[src/rtl/sram_1rw_ctrl_pkg.sv]
// Shared types and helpers for the 1RW SRAM controller and its response FIFO.
package sram_1rw_ctrl_pkg;

  typedef enum logic {
    INIT = 1'b0,
    RUN  = 1'b1
  } state_t;

  // Occupancy must represent 0..depth inclusive.
  function automatic int occ_width(input int depth);
    return $clog2(depth + 1);
  endfunction

endpackage

[src/rtl/sram_1rw_ctrl_rsp_fifo.sv]
// Response FIFO for read data returning from the SRAM; the head entry is held
// in a register so the response data path leaves straight from a flop.
module sram_1rw_ctrl_rsp_fifo
  import sram_1rw_ctrl_pkg::*;
#(
  parameter int  W     = 32,
  parameter int  DEPTH = 3,
  localparam int OW    = occ_width(DEPTH),
  localparam int PW    = (DEPTH > 1) ? $clog2(DEPTH) : 1
) (
  input  logic          clk,
  input  logic          arst_n,
  input  logic          push,
  input  logic [W-1:0]  din,
  input  logic          pop,
  output logic [OW-1:0] occ,
  output logic [W-1:0]  head
);

  logic [W-1:0]  mem [DEPTH];
  logic [PW-1:0] wr_ptr;
  logic [PW-1:0] rd_ptr;
  logic          pop_ok;
  logic          head_load;
  logic [W-1:0]  head_nxt;

  function automatic logic [PW-1:0] ptr_inc(input logic [PW-1:0] p);
    return (p == PW'(DEPTH - 1)) ? '0 : p + PW'(1);
  endfunction

  assign pop_ok = pop && (occ != '0);

  // Next head: the entry behind the popped one, or the incoming word when the
  // FIFO is (or is about to become) otherwise empty.
  always_comb begin
    head_load = 1'b0;
    head_nxt  = din;
    if (pop_ok && (occ > OW'(1))) begin
      head_load = 1'b1;
      head_nxt  = mem[ptr_inc(rd_ptr)];
    end else if (push && ((occ == '0) || (pop_ok && (occ == OW'(1))))) begin
      head_load = 1'b1;
    end
  end

  always_ff @(posedge clk or negedge arst_n) begin
    if (!arst_n) begin
      wr_ptr <= '0;
      rd_ptr <= '0;
      occ    <= '0;
    end else begin
      if (push)   wr_ptr <= ptr_inc(wr_ptr);
      if (pop_ok) rd_ptr <= ptr_inc(rd_ptr);
      case ({push, pop_ok})
        2'b10:   occ <= occ + OW'(1);
        2'b01:   occ <= occ - OW'(1);
        default: ;
      endcase
    end
  end

  always_ff @(posedge clk) begin
    if (push)      mem[wr_ptr] <= din;
    if (head_load) head        <= head_nxt;
  end

endmodule

[src/rtl/sram_1rw_ctrl.sv]
// Valid/ready initiator for a 1RW synchronous SRAM with a backpressure-safe
// read response FIFO. Define SRAM_1RW_CTRL_INIT_EN to sweep INIT_VALUE into the array after reset.
module sram_1rw_ctrl
  import sram_1rw_ctrl_pkg::*;
#(
  parameter int           W          = 32,
  parameter int           N          = 1024,
  parameter int           RSP_DEPTH  = 3,
  parameter logic [W-1:0] INIT_VALUE = '0,
  localparam int          AW         = $clog2(N)
) (
  input  logic          clk,
  input  logic          arst_n,
  input  logic          req_vld,
  input  logic          req_wr,
  input  logic [AW-1:0] req_addr,
  input  logic [W-1:0]  req_wdata,
  output logic          req_rdy,
  output logic          rsp_vld,
  output logic [W-1:0]  rsp_rdata,
  input  logic          rsp_rdy,
  output logic          init_done,
  output logic [AW-1:0] sram_addr,
  output logic [W-1:0]  sram_din,
  output logic          sram_cs_n,
  output logic          sram_we_n,
  input  logic [W-1:0]  sram_dout
);

  localparam int          OW      = occ_width(RSP_DEPTH);
  localparam logic [OW:0] DEPTH_C = (OW + 1)'(RSP_DEPTH);

  state_t        state;
  logic          inflight_p1;
  logic [OW-1:0] fifo_occ;
  logic [OW:0]   pending;
  logic          accept;
  logic          rd_accept;
  logic          pop;

  // Reserve a FIFO slot for every read still travelling through the macro.
  assign pending   = {1'b0, fifo_occ} + {{OW{1'b0}}, inflight_p1};
  assign req_rdy   = (state == RUN) && (pending < DEPTH_C);
  assign accept    = req_vld && req_rdy;
  assign rd_accept = accept && !req_wr;
  assign rsp_vld   = (fifo_occ != '0);
  assign pop       = rsp_vld && rsp_rdy;

`ifdef SRAM_1RW_CTRL_INIT_EN
  logic          init_wr;
  logic [AW-1:0] init_addr;

  assign sram_cs_n = !(accept || init_wr);
  assign sram_we_n = init_wr ? 1'b0 : !(accept && req_wr);
  assign sram_addr = accept ? req_addr : init_addr;
`else
  assign sram_cs_n = !accept;
  assign sram_we_n = !(accept && req_wr);
  assign sram_addr = req_addr;
`endif
  // Idle data bus parks at INIT_VALUE, which is also what the sweep writes.
  assign sram_din = accept ? req_wdata : INIT_VALUE;

  // Stage p0 -> p1: macro samples the strobe; dout is valid one cycle later.
  always_ff @(posedge clk or negedge arst_n) begin
    if (!arst_n) begin
      state       <= INIT;
      init_done   <= 1'b0;
      inflight_p1 <= 1'b0;
`ifdef SRAM_1RW_CTRL_INIT_EN
      init_wr     <= 1'b0;
      init_addr   <= '0;
`endif
    end else begin
      inflight_p1 <= rd_accept;
      case (state)
        INIT: begin
`ifdef SRAM_1RW_CTRL_INIT_EN
          if (!init_wr) begin
            init_wr <= 1'b1;
          end else if (init_addr == AW'(N - 1)) begin
            init_wr   <= 1'b0;
            state     <= RUN;
            init_done <= 1'b1;
          end else begin
            init_addr <= init_addr + AW'(1);
          end
`else
          state     <= RUN;
          init_done <= 1'b1;
`endif
        end
        default: ;
      endcase
    end
  end

  // Stage p1 -> p2: captured read data enters the response FIFO.
  sram_1rw_ctrl_rsp_fifo #(
    .W     (W),
    .DEPTH (RSP_DEPTH)
  ) u_rsp_fifo (
    .clk    (clk),
    .arst_n (arst_n),
    .push   (inflight_p1),
    .din    (sram_dout),
    .pop    (pop),
    .occ    (fifo_occ),
    .head   (rsp_rdata)
  );

endmodule

[config.mk]
export PLATFORM = asap7
export DESIGN_NAME = sram_1rw_ctrl
export DESIGN_NICKNAME = d
export VERILOG_FILES = /design/src/rtl/sram_1rw_ctrl_pkg.sv /design/src/rtl/sram_1rw_ctrl_rsp_fifo.sv /design/src/rtl/sram_1rw_ctrl.sv
export SDC_FILE = /design/constraint.sdc
export NUM_CORES = 1
export LEC_CHECK = 0
export ABC_CLOCK_PERIOD_IN_PS = 190
export BUFFER_PORTS_ARGS = -buffer_cell BUFx3_ASAP7_75t_R
export CORE_ASPECT_RATIO = 1.2
export CORE_UTILIZATION = 31
export CORNER = BC
export CTS_CLUSTER_SIZE = 24
export DETAILED_ROUTE_END_ITERATION = 7
export PLACE_DENSITY_LB_ADDON = 0.12
export SYNTH_ARGS = -nofsm -noshare
export SYNTH_HDL_FRONTEND = slang
export SYNTH_SLANG_ARGS = --single-unit
[constraint.sdc]
# times in ps, capacitances in fF
create_clock -name clk -period 190 [get_ports clk]
set_clock_uncertainty 15 [all_clocks]
set_input_delay 19 -clock clk [delete_from_list [all_inputs] [get_ports clk]]
set_output_delay 19 -clock clk [all_outputs]
set_load 5 [all_outputs]
[asap7_excerpts/config.mk]
# Some lines of asap7/config.mk
# The design's config.mk overrides what is set with ?=.
export DONT_USE_CELLS          = *x1p*_ASAP7* *xp*_ASAP7*
export DONT_USE_CELLS          += SDF* ICG*
export PLACE_DENSITY ?= 0.60
export MIN_ROUTING_LAYER       ?= M2
export MIN_CLK_ROUTING_LAYER   ?= M4
export MAX_ROUTING_LAYER       ?= M7
[asap7_excerpts/tech.lef]
# Some lines of asap7/lef/asap7_tech_1x_201209.lef
LAYER M2
  TYPE ROUTING ;
  DIRECTION HORIZONTAL ;
  WIDTH 0.018 ;
  PITCH 0.045 0.036 ;
END M2
LAYER M3
  TYPE ROUTING ;
  DIRECTION VERTICAL ;
  PITCH 0.036 ;
  WIDTH 0.018 ;
END M3
LAYER M4
  TYPE ROUTING ;
  DIRECTION HORIZONTAL ;
  PITCH 0.048 ;
  WIDTH 0.024 ;
END M4
LAYER M5
  TYPE ROUTING ;
  DIRECTION VERTICAL ;
  PITCH 0.048 ;
  WIDTH 0.024 ;
END M5
LAYER M6
  TYPE ROUTING ;
  DIRECTION HORIZONTAL ;
  PITCH 0.064 ;
  WIDTH 0.032 ;
END M6
LAYER M7
  TYPE ROUTING ;
  DIRECTION VERTICAL ;
  PITCH 0.064 ;
  WIDTH 0.032 ;
  TYPE ROUTING ;
  DIRECTION VERTICAL ;
END M7
# Some lines of asap7/lef/asap7sc7p5t_28_R_1x_220121a.lef
SITE asap7sc7p5t
  CLASS CORE ;
  SIZE 0.054 BY 0.270 ;
END asap7sc7p5t
[asap7_excerpts/setRC.tcl]
# Some lines of asap7/setRC.tcl
# kohm/um and fF/um, for estimates until the routed wires are extracted.
set_layer_rc -layer M2 -resistance 4.62311E-02 -capacitance 1.84542E-01
set_layer_rc -layer M3 -resistance 3.63251E-02 -capacitance 1.53955E-01
set_layer_rc -layer M4 -resistance 2.03083E-02 -capacitance 1.89434E-01
set_layer_rc -layer M5 -resistance 1.93005E-02 -capacitance 1.71593E-01
set_layer_rc -layer M6 -resistance 1.18619E-02 -capacitance 1.76146E-01
set_layer_rc -layer M7 -resistance 1.25311E-02 -capacitance 1.47030E-01
set_wire_rc -signal -resistance 3.23151E-02 -capacitance 1.73323E-01
set_wire_rc -clock -resistance 5.13971E-02 -capacitance 1.44549E-01
[asap7_excerpts/cells.lib]
/* An excerpt, not the whole library; the values are those that the flow read. It holds, for a
   selection of cell families, the type with the most total area after synthesis of run 1. Some
   cells of the worst setup path after synthesis of run 1 are included. Delay tables are given for
   some arcs of that path, cut to the rows and columns near its slews and loads. Units and nominal
   conditions, the same in each file, are given once. Everything else is left out. */
/* asap7/lib/NLDM/asap7sc7p5t_AO_RVT_FF_nldm_211120.lib.gz */
library (asap7sc7p5t_AO_RVT_FF_nldm_211120) {
  delay_model : table_lookup;
  capacitive_load_unit (1,ff);
  leakage_power_unit : "1pW";
  time_unit : "1ps";
  voltage_unit : "1V";
  nom_temperature : 0;
  nom_voltage : 0.77;
  operating_conditions (PVT_0P77V_0C) {
    process : 1;
    temperature : 0;
    voltage : 0.77;
  }
  lu_table_template (delay_template_7x7_x1) {
    variable_1 : input_net_transition;
    variable_2 : total_output_net_capacitance;
  }
  cell (AO21x1_ASAP7_75t_R) {
    area : 0.08748;
    leakage_power () {
      value : 82.0151;
    }
    pin (Y) {
      direction : output;
      function : "(A1 * A2) + (B)";
    }
    pin (A1) {
      direction : input;
      capacitance : 0.620008;
    }
    pin (A2) {
      direction : input;
      capacitance : 0.634173;
    }
    pin (B) {
      direction : input;
      capacitance : 0.634463;
    }
  }
  cell (AOI21x1_ASAP7_75t_R) {
    area : 0.11664;
    pin (Y) {
      direction : output;
      function : "(!A1 * !B) + (!A2 * !B)";
      timing () {
        related_pin : "A1";
        timing_sense : negative_unate;
        timing_type : combinational;
        cell_fall (delay_template_7x7_x1) {
          index_1 ("40, 80");
          index_2 ("0.36, 0.72, 1.44");
          values ( \
            "10.4824, 11.9973, 14.7353", \
            "13.1093, 15.0136, 18.5546" \
          );
        }
      }
    }
    pin (A1) {
      direction : input;
      capacitance : 1.23979;
    }
    pin (A2) {
      direction : input;
      capacitance : 1.08977;
    }
    pin (B) {
      direction : input;
      capacitance : 1.24162;
    }
  }
}
/* asap7/lib/NLDM/asap7sc7p5t_INVBUF_RVT_FF_nldm_220122.lib.gz */
library (asap7sc7p5t_INVBUF_RVT_FF_nldm_211120) {
  lu_table_template (delay_template_7x7_x1) {
    variable_1 : input_net_transition;
    variable_2 : total_output_net_capacitance;
  }
  cell (BUFx2_ASAP7_75t_R) {
    area : 0.0729;
    pin (Y) {
      direction : output;
      function : "A";
      timing () {
        related_pin : "A";
        timing_sense : positive_unate;
        timing_type : combinational;
        cell_rise (delay_template_7x7_x1) {
          index_1 ("10, 20, 40");
          index_2 ("2.88, 5.76, 11.52");
          values ( \
            "16.6819, 20.7855, 28.5441", \
            "19.4002, 23.4934, 31.2509", \
            "23.184, 27.2907, 35.1222" \
          );
        }
      }
    }
    pin (A) {
      direction : input;
      capacitance : 0.577042;
    }
  }
}
/* asap7/lib/NLDM/asap7sc7p5t_SIMPLE_RVT_FF_nldm_211120.lib.gz */
library (asap7sc7p5t_SIMPLE_RVT_FF_nldm_250407) {
  lu_table_template (delay_template_7x7) {
    variable_1 : input_net_transition;
    variable_2 : total_output_net_capacitance;
  }
  cell (AND3x1_ASAP7_75t_R) {
    area : 0.08748;
    pin (Y) {
      direction : output;
      function : "(A * B * C)";
      timing () {
        related_pin : "C";
        timing_sense : positive_unate;
        timing_type : combinational;
        cell_rise (delay_template_7x7) {
          index_1 ("20, 40, 80");
          index_2 ("1.44, 2.88, 5.76");
          values ( \
            "21.6116, 26.0782, 34.0846", \
            "23.4116, 27.9541, 36.0842", \
            "26.1564, 30.7353, 38.9204" \
          );
        }
      }
    }
    pin (A) {
      direction : input;
      capacitance : 0.653322;
    }
    pin (B) {
      direction : input;
      capacitance : 0.612447;
    }
    pin (C) {
      direction : input;
      capacitance : 0.645417;
    }
  }
  cell (NOR2x1_ASAP7_75t_R) {
    area : 0.08748;
    cell_leakage_power : 45.8729;
    leakage_power () {
      value : 45.8729;
    }
    pin (Y) {
      direction : output;
      function : "(!A * !B)";
      timing () {
        related_pin : "B";
        timing_sense : negative_unate;
        timing_type : combinational;
        cell_rise (delay_template_7x7) {
          index_1 ("10, 20");
          index_2 ("2.88, 5.76, 11.52");
          values ( \
            "13.2457, 20.7021, 35.4657", \
            "16.3684, 23.8618, 38.6546" \
          );
        }
      }
    }
    pin (A) {
      direction : input;
      capacitance : 1.08944;
    }
    pin (B) {
      direction : input;
      capacitance : 1.10419;
    }
  }
}
/* asap7/lib/NLDM/asap7sc7p5t_SEQ_RVT_FF_nldm_220123.lib */
library (asap7sc7p5t_SEQ_RVT_FF_nldm_220123) {
  lu_table_template (delay_template_7x7) {
    variable_1 : input_net_transition;
    variable_2 : total_output_net_capacitance;
  }
  cell (DFFASRHQNx1_ASAP7_75t_R) {
    area : 0.37908;
    pin (QN) {
      direction : output;
      function : "IQN";
      timing () {
        related_pin : "CLK";
        timing_sense : non_unate;
        timing_type : rising_edge;
        cell_rise (delay_template_7x7) {
          index_1 ("5, 10");
          index_2 ("5.76, 11.52");
          values ( \
            "55.9834, 72.4464", \
            "57.5094, 74.0094" \
          );
        }
      }
    }
    pin (CLK) {
      direction : input;
      capacitance : 0.503152;
    }
    pin (D) {
      direction : input;
      capacitance : 0.623429;
    }
    pin (RESETN) {
      direction : input;
      capacitance : 0.802909;
    }
    pin (SETN) {
      direction : input;
      capacitance : 1.16446;
    }
    ff (IQN,IQNN) {
      clear : "!SETN";
      clocked_on : "CLK";
      next_state : "!D";
      preset : "!RESETN";
    }
  }
  cell (DFFHQNx1_ASAP7_75t_R) {
    area : 0.2916;
    leakage_power () {
      value : 150.698;
    }
    pin (QN) {
      direction : output;
      function : "IQN";
    }
    pin (CLK) {
      direction : input;
      capacitance : 0.52201;
    }
    pin (D) {
      direction : input;
      capacitance : 0.62135;
    }
    ff (IQN,IQNN) {
      clocked_on : "CLK";
      next_state : "!D";
    }
  }
}
# Use of the excerpt's cells after synthesis of run 1
[synth_cell_usage]
columns = ["cell", "n", "total_area_um2"]
rows = [
  ["DFFHQNx1", 128, 37.325],
  ["AO21x1", 100, 8.748],
  ["NOR2x1", 97, 8.486],
  ["DFFASRHQNx1", 9, 3.412],
  ["AND3x1", 36, 3.149],
  ["BUFx2", 29, 2.114],
  ["AOI21x1", 2, 0.233],
  ["types not in the excerpt (22)", 246, 27.585],
  ["total", 647, 91.052],
]

# Worst setup path after synthesis of run 1, arc by arc
# No wires, ideal clock.
[synth_path_start]
path_kind = "flip-flop to output port"
launch_clk_at_ps = 0.0
[synth_arcs]
columns = ["cell", "arc", "edge_in_out", "input_transition_ps", "fanout", "load_fF", "cell_delay_ps"]
rows = [
  ["DFFASRHQNx1", "CLK to QN", "rise to rise", 0.0, 5, 6.13, 55.5],
  ["AOI21x1", "A1 to Y", "rise to fall", 46.0, 1, 1.10, 14.0],
  ["NOR2x1", "B to Y", "fall to rise", 17.2, 7, 4.75, 20.3],
  ["BUFx2", "A to Y", "rise to rise", 31.8, 10, 10.81, 32.6],
  ["AND3x1", "C to Y", "rise to rise", 35.1, 1, 5.00, 33.5],
]
[synth_capture]
arrival_time_ps = 155.9
required_ps = 156.0
slack_ps = 0.1

==> results of run 1 <==
critical path: cells and delay by family, from the launching register on:
family	cells	cell delay, ps
flip-flops	1	45
AO/OA/AOI/OAI	1	16
AND/OR/NAND/NOR	2	41
buffers and inverters	2	37
registers in the layout, summed over array words and instances (netlist names):
register	count
inflight_p1	1
u_rsp_fifo.head	32
state	1
u_rsp_fifo.wr_ptr	2
u_rsp_fifo.rd_ptr	2
init_done	1
u_rsp_fifo.mem	96
u_rsp_fifo.occ	2
cell usage after synthesis:
cell,n
BUFx12f,9
AND3x1,36
OAI21x1,33
OR2x2,24
TIEHIx1,1
NOR2x1,97
NAND2x2,2
AND2x2,1
BUFx4f,7
DFFASRHQNx1,9
AO21x1,100
BUFx6f,9
BUFx2,29
AND3x4,1
OA21x2,1
AOI22x1,1
OR4x1,2
INVx1,39
OAI22x1,32
INVx4,1
NAND2x1,4
AND2x4,1
AOI21x1,2
INVx3,1
OA211x2,54
OA22x2,10
XNOR2x2,2
BUFx3,11
DFFHQNx1,128
cell type report:
type,count,area share (%)
inverters,41,1.51
tie cells,10,0.350
flip-flops and latches,137,32.6
clock buffers,29,4.74
multi-input cells,403,32.9
clock inverters,3,0.280
repair buffers,343,24.4
well taps,138,3.22
power groups by stage:
stage	sequential, mW	combinational (mW)	clock, mW
2_1_floorplan	2.44	1.64	0
3_3_place_gp	2.47	2.06	0
3_5_place_dp	2.47	2.07	0
4_1_cts	2.43	2.19	1.35
5_1_grt	2.47	2.30	1.39
6_report	2.43	2.19	1.34
routing by layer:
layer  GRT usage (%)  share of wire (%)
M7                 0                  0
M2              15.4                 41
M3              14.7                 50
M4              2.17                5.1
M5              2.30                3.9
M6             0.106              0.047
logic make-up (layout without fill, tap and decap cells):
family	Yosys count	count (layout)	share of synthesized area, %
xor+xnor	2	2	0.352
other cells	1	10	0.0480
flops	137	137	44.7
buf+inv	106	416	10.4
simple gates	168	168	16.5
compound gates	233	233	28.0
placed cells by master (no fill, tap or decap), types with 8 or more instances in the layout:
cell type	count
OA211x2	54
NOR2x1	96
DFFASRHQNx1	9
OA22x2	10
AND3x1	34
OAI21x1	33
BUFx3	156
BUFx4f	8
OR2x2	24
OAI22x1	32
AO21x1	100
INVx1	39
BUFx2	148
BUFx6f	34
TIEHIx1	10
BUFx10	18
DFFHQNx1	128
worst max path at each step:
stage	startpoint	end	slack, ps	depth (start not counted)
6_report	u_rsp_fifo.occ[0]$_DFFE_PN0P_	sram_din[18]	-48	5
5_1_grt	u_rsp_fifo.occ[1]$_DFFE_PN0P_	sram_din[18]	-59	5
4_1_cts	u_rsp_fifo.occ[1]$_DFFE_PN0P_	sram_din[18]	-58	6
3_5_place_dp	u_rsp_fifo.occ[1]$_DFFE_PN0P_	u_rsp_fifo.head[13]$_DFFE_PP_	5	5
3_3_place_gp	u_rsp_fifo.occ[1]$_DFFE_PN0P_	u_rsp_fifo.head[13]$_DFFE_PP_	5	5
2_1_floorplan	u_rsp_fifo.occ[0]$_DFFE_PN0P_	sram_din[22]	0.1	4
timing repair:
item | CTS | global route
setup buffers | 4 | 6
endpoints found under the setup margin | 36 | 70
gates cloned | 4 | 1
gates resized for setup | 23 | 8
hold buffers | 146 | 0
pin swaps | 37 | 1
endpoints found under the hold margin | 141 | 0
==> results.cfg, run 1 <==
[power]
combPwrFrac_pct = 36.8
swShare_pct = 31.6
pwr-share-clk_pct = 22.4
p_int_mw = 4.08
power.switching_mw = 1.88
power.total_mw = 5.96
p_leak_nw = 80.7
ir_worst_vdd_v = 0.0113
seqPwrFrac_pct = 40.8
p_per_area_mw_per_mm2 = 47700

[final_layout]
layout-drive-gt1-share_pct = 49.4
multi_input_area_um2 = 41.1
seqCellArea_um2 = 40.7
diodes = 0
final_util_pct = 43.0
final_area_um2 = 125
fillers = 1443
area_growth_pct = 37.2
fin_nets = 1032
instances_no_fill = 1104

[die]
die_y_um = 20.8
die_area_um2 = 367
ios = 158
rows = 69
core_um2 = 291
start_util_pct = 31.3
die_w_um = 17.6

[synth]
yosysTopAreaCell = DFFHQNx1
ys_seq_elements = 137
ys_seq_area_share_pct = 44.7
syn_area_um2 = 91.1
synth_area_per_cell_um2 = 0.141
yosysWarningCount = 1
synthCells = 647
synthTopCellsByArea = DFFHQNx1 41%, AO21x1 9.6%, NOR2x1 9.3%, OA211x2 6.9%, OAI22x1 5.1%
synthDistinctLibCells = 29
yosysTopAreaCellShare_pct = 41.0

[clock_tree]
cts_buffers = 17
root_buffer = BUFx4
clockBufferDepth = 2
clk_pin_slew_ps = 11
htreeDepth = 4
cts_sinks = 137
clk_latency_ps = 62
tritoncts = built

[timing]
relSlewSlack_pct = 81.0
drv_slew = 0
period_share_pct = 125
hold_viol = 0
rsz0062_at_grt = true
setup_viol = 60
fmax_mhz = 4210
setup_ws_ps = -47.6
period_minus_slack_ps = 238
setup-tns-final_ps = -1690
tightest_slew_ps = 60.7
hold_slack_ps = 4.04

[detailed_routing]
drtIter0Drc = 63
wl_m3_um = 1060
first_pass_iters = 4
ant_nets = 0
drcViolationCount = 0
num_vias = 6888
wire_per_inst_um = 1.93
drt-total-wl_um = 2130
dr_wl_m4_um = 109
via_per_inst = 6.24
wl_m2_um = 876

[place]
post-place-ws_ps = 4.58
gp_congestion = 0.529
port-buffer-count = 137
dp_cells = 912
hpwl_um = 1420
post_dp_cell_area_um2 = 106

[global_routing]
grt_pass1_wl_um = 3360
grt_max_degree = 35
grt_overflow = 0
grt_pass1_vias = 6928
grt.total_usage_pct = 7.12

[min_path]
hold_path_depth = 5
whs_endpoint = u_rsp_fifo.rd_ptr[1]$_DFFE_PN0P_
hold_path_class = primary input to flop
min-delay-start = rsp_rdy

[worst_setup_path]
reg2reg_from = u_rsp_fifo.occ[1]$_DFFE_PN0P_
worst_setup_path_start_kind = flop
cp-end-kind = primary output
required_ps = 156
crit_path_max_incr_delay_ps = 45
reg2reg_slack_ps = -4
cp.arrival_ps = 204
critPathKind = flop to primary output
path_max_fanout = 7
slowest_stage = DFFASRHQNx1
r2r_cells = 6
crit_chain = AOI21x1 -> NOR2x2 -> BUFx6f -> AND3x1 -> BUFx3
r2r-end = u_rsp_fifo.head[23]$_DFFE_PP_

[status]
violations = negative setup slack
status = finished, violations left

[run]
maxCapViolations = 0
(Power assumes the default switching activity.)
==> run 2, diff against run 1 <==
--- a/config.mk
+++ b/config.mk
@@ -12,7 +12,10 @@
 export CORNER = BC
 export CTS_CLUSTER_SIZE = 24
 export DETAILED_ROUTE_END_ITERATION = 7
+export MAX_ROUTING_LAYER = M5
 export PLACE_DENSITY_LB_ADDON = 0.12
 export SYNTH_ARGS = -nofsm -noshare
 export SYNTH_HDL_FRONTEND = slang
+export SYNTH_HIERARCHICAL = 1
+export SYNTH_MINIMUM_KEEP_SIZE = 0
 export SYNTH_SLANG_ARGS = --single-unit
==> run 2 against run 1 <==
Routed wire length grew 6.2%. Final cell count rose by 4.4%. Sequential share of layout area decreased by 1.7 points. Critical path depth grew 1. Non-clock buffer count is 44 higher. Fmax shrank 5.4%. Via count increased by 5.0%. Worst hold slack improved by 2.1 ps. The run still ends with negative setup slack unresolved. Combinational power increased by 30%.
==> results.cfg, run 2 <==
[status]
status = finished, violations left
violations = negative setup slack

[final_layout]
layout_common_cells = 170 x BUFx2, 136 x BUFx3, 128 x DFFHQNx1
largest_register_ffs = 96
largestRegisters = u_rsp_fifo/mem x96, u_rsp_fifo/head x32
largest-register = u_rsp_fifo/mem
diodes = 0
layout_commonest_cell = BUFx2
instances_no_fill = 1153
final_area_um2 = 132
fin_nets = 1081
area_growth_pct = 43.7
layout-drive-gt1-share_pct = 53.0

[synth]
synth_area_per_cell_um2 = 0.140
yosysWarningCount = 33
yosysTopAreaCell = DFFHQNx1
yosysTopAreaCellShare_pct = 40.7
ys_seq_elements = 137
synth_compound_area_share_pct = 29.7
synthCells = 653
ys_seq_area_share_pct = 44.4
synth_most_common_cell = DFFHQNx1
synthFlopType = DFFHQNx1
synth_comb_area_leader = compound AO/OA/AOI/OAI gates
synth-simple-area-share_pct = 15.0
syn_area_um2 = 91.7
synthDistinctLibCells = 28
synth_commonest_cells = 128 x DFFHQNx1, 123 x AO21x1, 98 x NOR2x1, 43 x INVx1
synth_xor_xnor_area_share_pct = 0.350
synthTopCellsByArea = DFFHQNx1 41%, AO21x1 12%, NOR2x1 9.4%, OAI22x1 5.1%, AND4x2 4.2%
synth_fa_ha_area_share_pct = 0
ys_async_sr_fraction_pct = 6.57

[min_path]
whs_endpoint = u_rsp_fifo/mem[1][1]$_DFFE_PP_
hold_path_class = primary input to flop
min-delay-start = sram_dout[1]
hold_path_depth = 6

[worst_setup_path]
reg2reg_slack_ps = -36
slowest_stage = DFFASRHQNx1
worst_setup_path_start_kind = flop
cp-end-kind = primary output
required_ps = 156
reg2reg_from = u_rsp_fifo/occ[0]$_DFFE_PN0P_
critPathKind = flop to primary output
crit_path_max_incr_delay_ps = 46
r2r_cells = 9
cp.arrival_ps = 217
crit_path_frequent_cell = BUFx6f
path_max_fanout = 17
r2r-end = u_rsp_fifo/head[27]$_DFFE_PP_
crit_chain = INVx2 -> BUFx6f -> OAI21x1 -> BUFx10 -> AND4x2 -> BUFx6f

[die]
die_area_um2 = 369
start_util_pct = 31.4
rows = 69
die_y_um = 20.8
ios = 158
core_um2 = 292
die_w_um = 17.7

[global_routing]
grt_pass1_vias = 7159
grt_pass1_wl_um = 3500
grt_max_degree = 36
grt.total_usage_pct = 9.51
grt_overflow = 0

[detailed_routing]
wl_m3_um = 1110
via_per_inst = 6.27
drtIter0Drc = 100
num_vias = 7234
drcViolationCount = 0
dr_wl_m4_um = 172
first_pass_iters = 4
wl_m2_um = 918
ant_nets = 0
drt-total-wl_um = 2260
wire_per_inst_um = 1.96

[power]
p_per_area_mw_per_mm2 = 50000
ir_worst_vdd_v = 0.0121
p_leak_nw = 87.6

[timing]
period_share_pct = 132
drv_slew = 0
fmax_mhz = 3980
setup_ws_ps = -61.2
rsz0062_at_grt = true
relSlewSlack_pct = 78.3
period_minus_slack_ps = 251
hold_viol = 0
setup_viol = 68
tightest_slew_ps = 69.6

[clock_tree]
tritoncts = built
clockBufferDepth = 2
clk_latency_ps = 63
cts_buffers = 17
clk_pin_slew_ps = 13
root_buffer = BUFx4
htreeDepth = 4
cts_sinks = 137

[place]
post-place-ws_ps = -30.0
gp_congestion = 0.615
post_dp_cell_area_um2 = 105
dp_cells = 912
port-buffer-count = 137
hpwl_um = 1440

[run]
maxCapViolations = 0
## run 2: cell count changes in the layout (fill, tap and decap cells not counted), sizes merged, moves of 2 or more
cell,before,now
AND2,2,4
AND3,37,3
AND4,0,33
AO21,100,123
AOI21,2,0
BUF,372,412
INV,44,52
NAND2,6,3
OA21,1,24
OA211,54,33
OA22,10,12
OR2,24,1
## run 2: per-stage QoR
stage	power, mW	util, %	TNS [ps]	hold WS [ps]
3_5_place_dp	4.95	36.2	-695	8.31
3_3_place_gp	4.92	36.2	-602	8.50
4_1_cts	6.54	44.0	-3279	3.56
5_1_grt	6.80	45.1	-3576	3.67
2_1_floorplan	4.47	-	-794	-12.9
6_report	6.59	45.1	-3050	6.16
## run 2: area by class of cell
| type | instances | area, um^2 |
|---|---|---|
| clock buffer | 25 | 5.29 |
| clock inverter | 7 | 0.539 |
| fill | 1467 | 160 |
| inverter | 45 | 2.07 |
| multi-input combinational | 404 | 41.8 |
| sequential | 137 | 40.7 |
| tap | 138 | 4.02 |
| tie | 10 | 0.437 |
| timing repair buffer | 387 | 36.8 |
## run 2: cells by family after synthesis
family	after synthesis
simple gates	144
buf+inv	112
other cells	2
flops	137
compound gates	256
xor+xnor	2
## run 2: critical path: cells and delay by family, from the launching register on
| kind | cells | cell delay (ps) |
|---|---|---|
| AOI/OAI and AO/OA | 1 | 14 |
| DFF | 1 | 46 |
| and+or+nand+nor | 1 | 28 |
| buffers and inverters | 4 | 59 |
## run 2: worst max-delay path by stage
stage,from,end,slack (ps),cells past startpoint
floorplan,u_rsp_fifo/occ[0]$_DFFE_PN0P_,u_rsp_fifo/head[0]$_DFFE_PP_,-26,9
global placement,u_rsp_fifo/occ[1]$_DFFE_PN0P_,u_rsp_fifo/head[27]$_DFFE_PP_,-27,8
detailed placement,u_rsp_fifo/occ[1]$_DFFE_PN0P_,u_rsp_fifo/head[27]$_DFFE_PP_,-30,8
CTS,u_rsp_fifo/occ[0]$_DFFE_PN0P_,sram_din[18],-63,6
global route,u_rsp_fifo/occ[0]$_DFFE_PN0P_,sram_din[12],-69,6
finish,u_rsp_fifo/occ[0]$_DFFE_PN0P_,sram_din[10],-61,6
## run 2: where the power goes
group	leakage, nW	internal [mW]	switching (mW)
combinational	61.0	1.58	1.27
sequential	21.2	2.07	0.399
clock	5.44	0.799	0.463
total	87.6	4.46	2.13
## run 2: what timing repair did
action | CTS | global route
setup buffers | 12 | 23
setup endpoints to repair | 68 | 79
pin swaps | 0 | 14
resized for setup | 97 | 41
hold buffers | 170 | 0
hold endpoints to repair | 141 | 0
gates cloned | 4 | 5
## run 2: per-layer routing
metal	track usage, %	vias to the layer above	share of wire (%)
M4	3.19	95	7.6
M7	-	-	0
M1	-	2954	-
M3	15.0	305	49
M6	-	0	0
M5	2.20	0	2.9
M2	15.2	3880	41
==> run 3, diff against run 2 <==
--- a/config.mk
+++ b/config.mk
@@ -7,6 +7,8 @@
 export LEC_CHECK = 0
 export ABC_CLOCK_PERIOD_IN_PS = 190
 export BUFFER_PORTS_ARGS = -buffer_cell BUFx3_ASAP7_75t_R
+export CELL_PAD_IN_SITES_DETAIL_PLACEMENT = 1
+export CELL_PAD_IN_SITES_GLOBAL_PLACEMENT = 1
 export CORE_ASPECT_RATIO = 1.2
 export CORE_UTILIZATION = 31
 export CORNER = BC
==> run 3 against run 2 <==
The run still ends with negative setup slack unresolved. Register-to-register slack worse by 8 ps. Sequential power hardly changed. Global-route usage is 1.0 points higher. Final cell count is 0.95% lower. Critical path depth stayed put. Worst setup slack better by 3.0 ps. Final area is 0.83% lower. Largest cell class unchanged. Largest power group unchanged. Highest routed layer unchanged.
==> results.cfg, run 3 (same netlist as run 2, synthesis figures left out) <==
[clock_tree]
root_buffer = BUFx4
cts_buffers = 17
cts_sinks = 137
clk_latency_ps = 64
tritoncts = built
htreeDepth = 4
clockBufferDepth = 2
clk_pin_slew_ps = 13

[power]
p_per_area_mw_per_mm2 = 51000
ir_worst_vdd_v = 0.0146
p_leak_nw = 86.3
power.total_mw = 6.66

[final_layout]
largest-register = u_rsp_fifo/mem
final_util_pct = 44.8
layout_commonest_cell = BUFx2
largestRegisters = u_rsp_fifo/mem x96, u_rsp_fifo/head x32
fillers = 1840
largest_register_ffs = 96
layout-drive-gt1-share_pct = 52.4
diodes = 0
layout_common_cells = 168 x BUFx2, 145 x BUFx3, 128 x DFFHQNx1
final_area_um2 = 131
area_growth_pct = 42.5
fin_nets = 1070

[min_path]
hold_path_depth = 6
min-delay-start = sram_dout[1]
whs_endpoint = u_rsp_fifo/mem[0][1]$_DFFE_PP_
hold_path_class = primary input to flop

[worst_setup_path]
critPathKind = flop to primary output
r2r-end = u_rsp_fifo/head[22]$_DFFE_PP_
required_ps = 156
cp.arrival_ps = 214
worst_setup_path_start_kind = flop
reg2reg_from = u_rsp_fifo/occ[1]$_DFFE_PN0P_
cp-end-kind = primary output
reg2reg_slack_ps = -45
r2r_cells = 10
path_max_fanout = 23

[die]
rows = 69
core_um2 = 292
start_util_pct = 31.4
ios = 158
die_w_um = 17.7
die_y_um = 20.8
die_area_um2 = 369

[run]
maxCapViolations = 0

[timing]
rsz0062_at_grt = true
setup-tns-final_ps = -3294
relSlewSlack_pct = 72.7
hold_slack_ps = 5.39
period_share_pct = 131
fmax_mhz = 4030
drv_slew = 0
setup_ws_ps = -58.2
period_minus_slack_ps = 248
setup_viol = 72
hold_viol = 0
tightest_slew_ps = 87.2

[global_routing]
grt_pass1_wl_um = 3820
grt_pass1_vias = 7565
grt_overflow = 0
top_usage_layer = M3
grt_util_m2_pct = 16.9
grt.total_usage_pct = 10.5
grt_use_m3_pct = 16.9
globalRoutem4Util_pct = 3.57
grt_max_degree = 36

[detailed_routing]
drtIter0Drc = 125
num_vias = 7293
via_per_inst = 6.39
wire_per_inst_um = 2.13
ant_nets = 0
drcViolationCount = 0
drt-total-wl_um = 2440
first_pass_iters = 3

[status]
status = finished, violations left
violations = negative setup slack

[place]
gp_congestion = 0.605
post_dp_cell_area_um2 = 106
hpwl_um = 1540
port-buffer-count = 137
## run 3: power breakdown
group / internal [mW] / switching (mW) / total [mW]
registers: 2.08 / 0.400 / 2.48
clock network: 0.833 / 0.464 / 1.30
logic: 1.59 / 1.30 / 2.88
## run 3: worst max-delay path, stage by stage, from the launching register on
cell and delay [ps]:
DFFASRHQNx1 46, INVx2 9, BUFx6f 13, OAI21x1 12, BUFx6f 20, AND4x2 29
BUFx6f 15
## run 3: how the worst max path moves through the flow
stage	from	to	slack, ps	depth (start not counted)
after detailed placement	u_rsp_fifo/occ[1]$_DFFE_PN0P_	u_rsp_fifo/head[11]$_DFFE_PP_	-20	8
after CTS	u_rsp_fifo/occ[0]$_DFFE_PN0P_	sram_din[24]	-59	6
after global placement	u_rsp_fifo/occ[1]$_DFFE_PN0P_	u_rsp_fifo/head[11]$_DFFE_PP_	-16	8
after floorplan	u_rsp_fifo/occ[0]$_DFFE_PN0P_	u_rsp_fifo/head[0]$_DFFE_PP_	-26	9
after global routing	u_rsp_fifo/occ[0]$_DFFE_PN0P_	sram_din[0]	-65	6
final	u_rsp_fifo/occ[0]$_DFFE_PN0P_	sram_din[6]	-58	6
## run 3: cell type report
class	instances	area, um^2	area share (%)
tie	10	0.437	0.335
clock buffer	26	5.51	4.22
multi-input combinational	403	41.6	31.9
timing repair buffer	377	35.7	27.3
tap	138	4.02	3.08
clock inverter	6	0.496	0.380
inverter	45	2.10	1.61
sequential	137	40.7	31.2
## run 3: repair_timing
action / 4_1_cts / 5_1_grt
setup endpoints to repair: 68 / 78
hold buffers: 168 / 0
endpoints found under the hold margin: 138 / 0
gates cloned: 8 / 2
resized for setup: 78 / 17
pin swaps: 28 / 16
setup buffers: 18 / 7
## run 3: stage by stage
stage / setup WS, ps / std cells
after floorplan: -25.6 / 661
after global placement: -16.0 / 911
after detailed placement: -19.5 / 911
after CTS: -58.8 / 1137
after global routing: -64.7 / 1142
final: -58.2 / 1142
## run 3: metal layers
layer	routed length (um)	part of all wire, %
M2	959	39
M3	1230	50
M4	189	7.8
M5	63	2.6
M6	0	0
M7	0	0
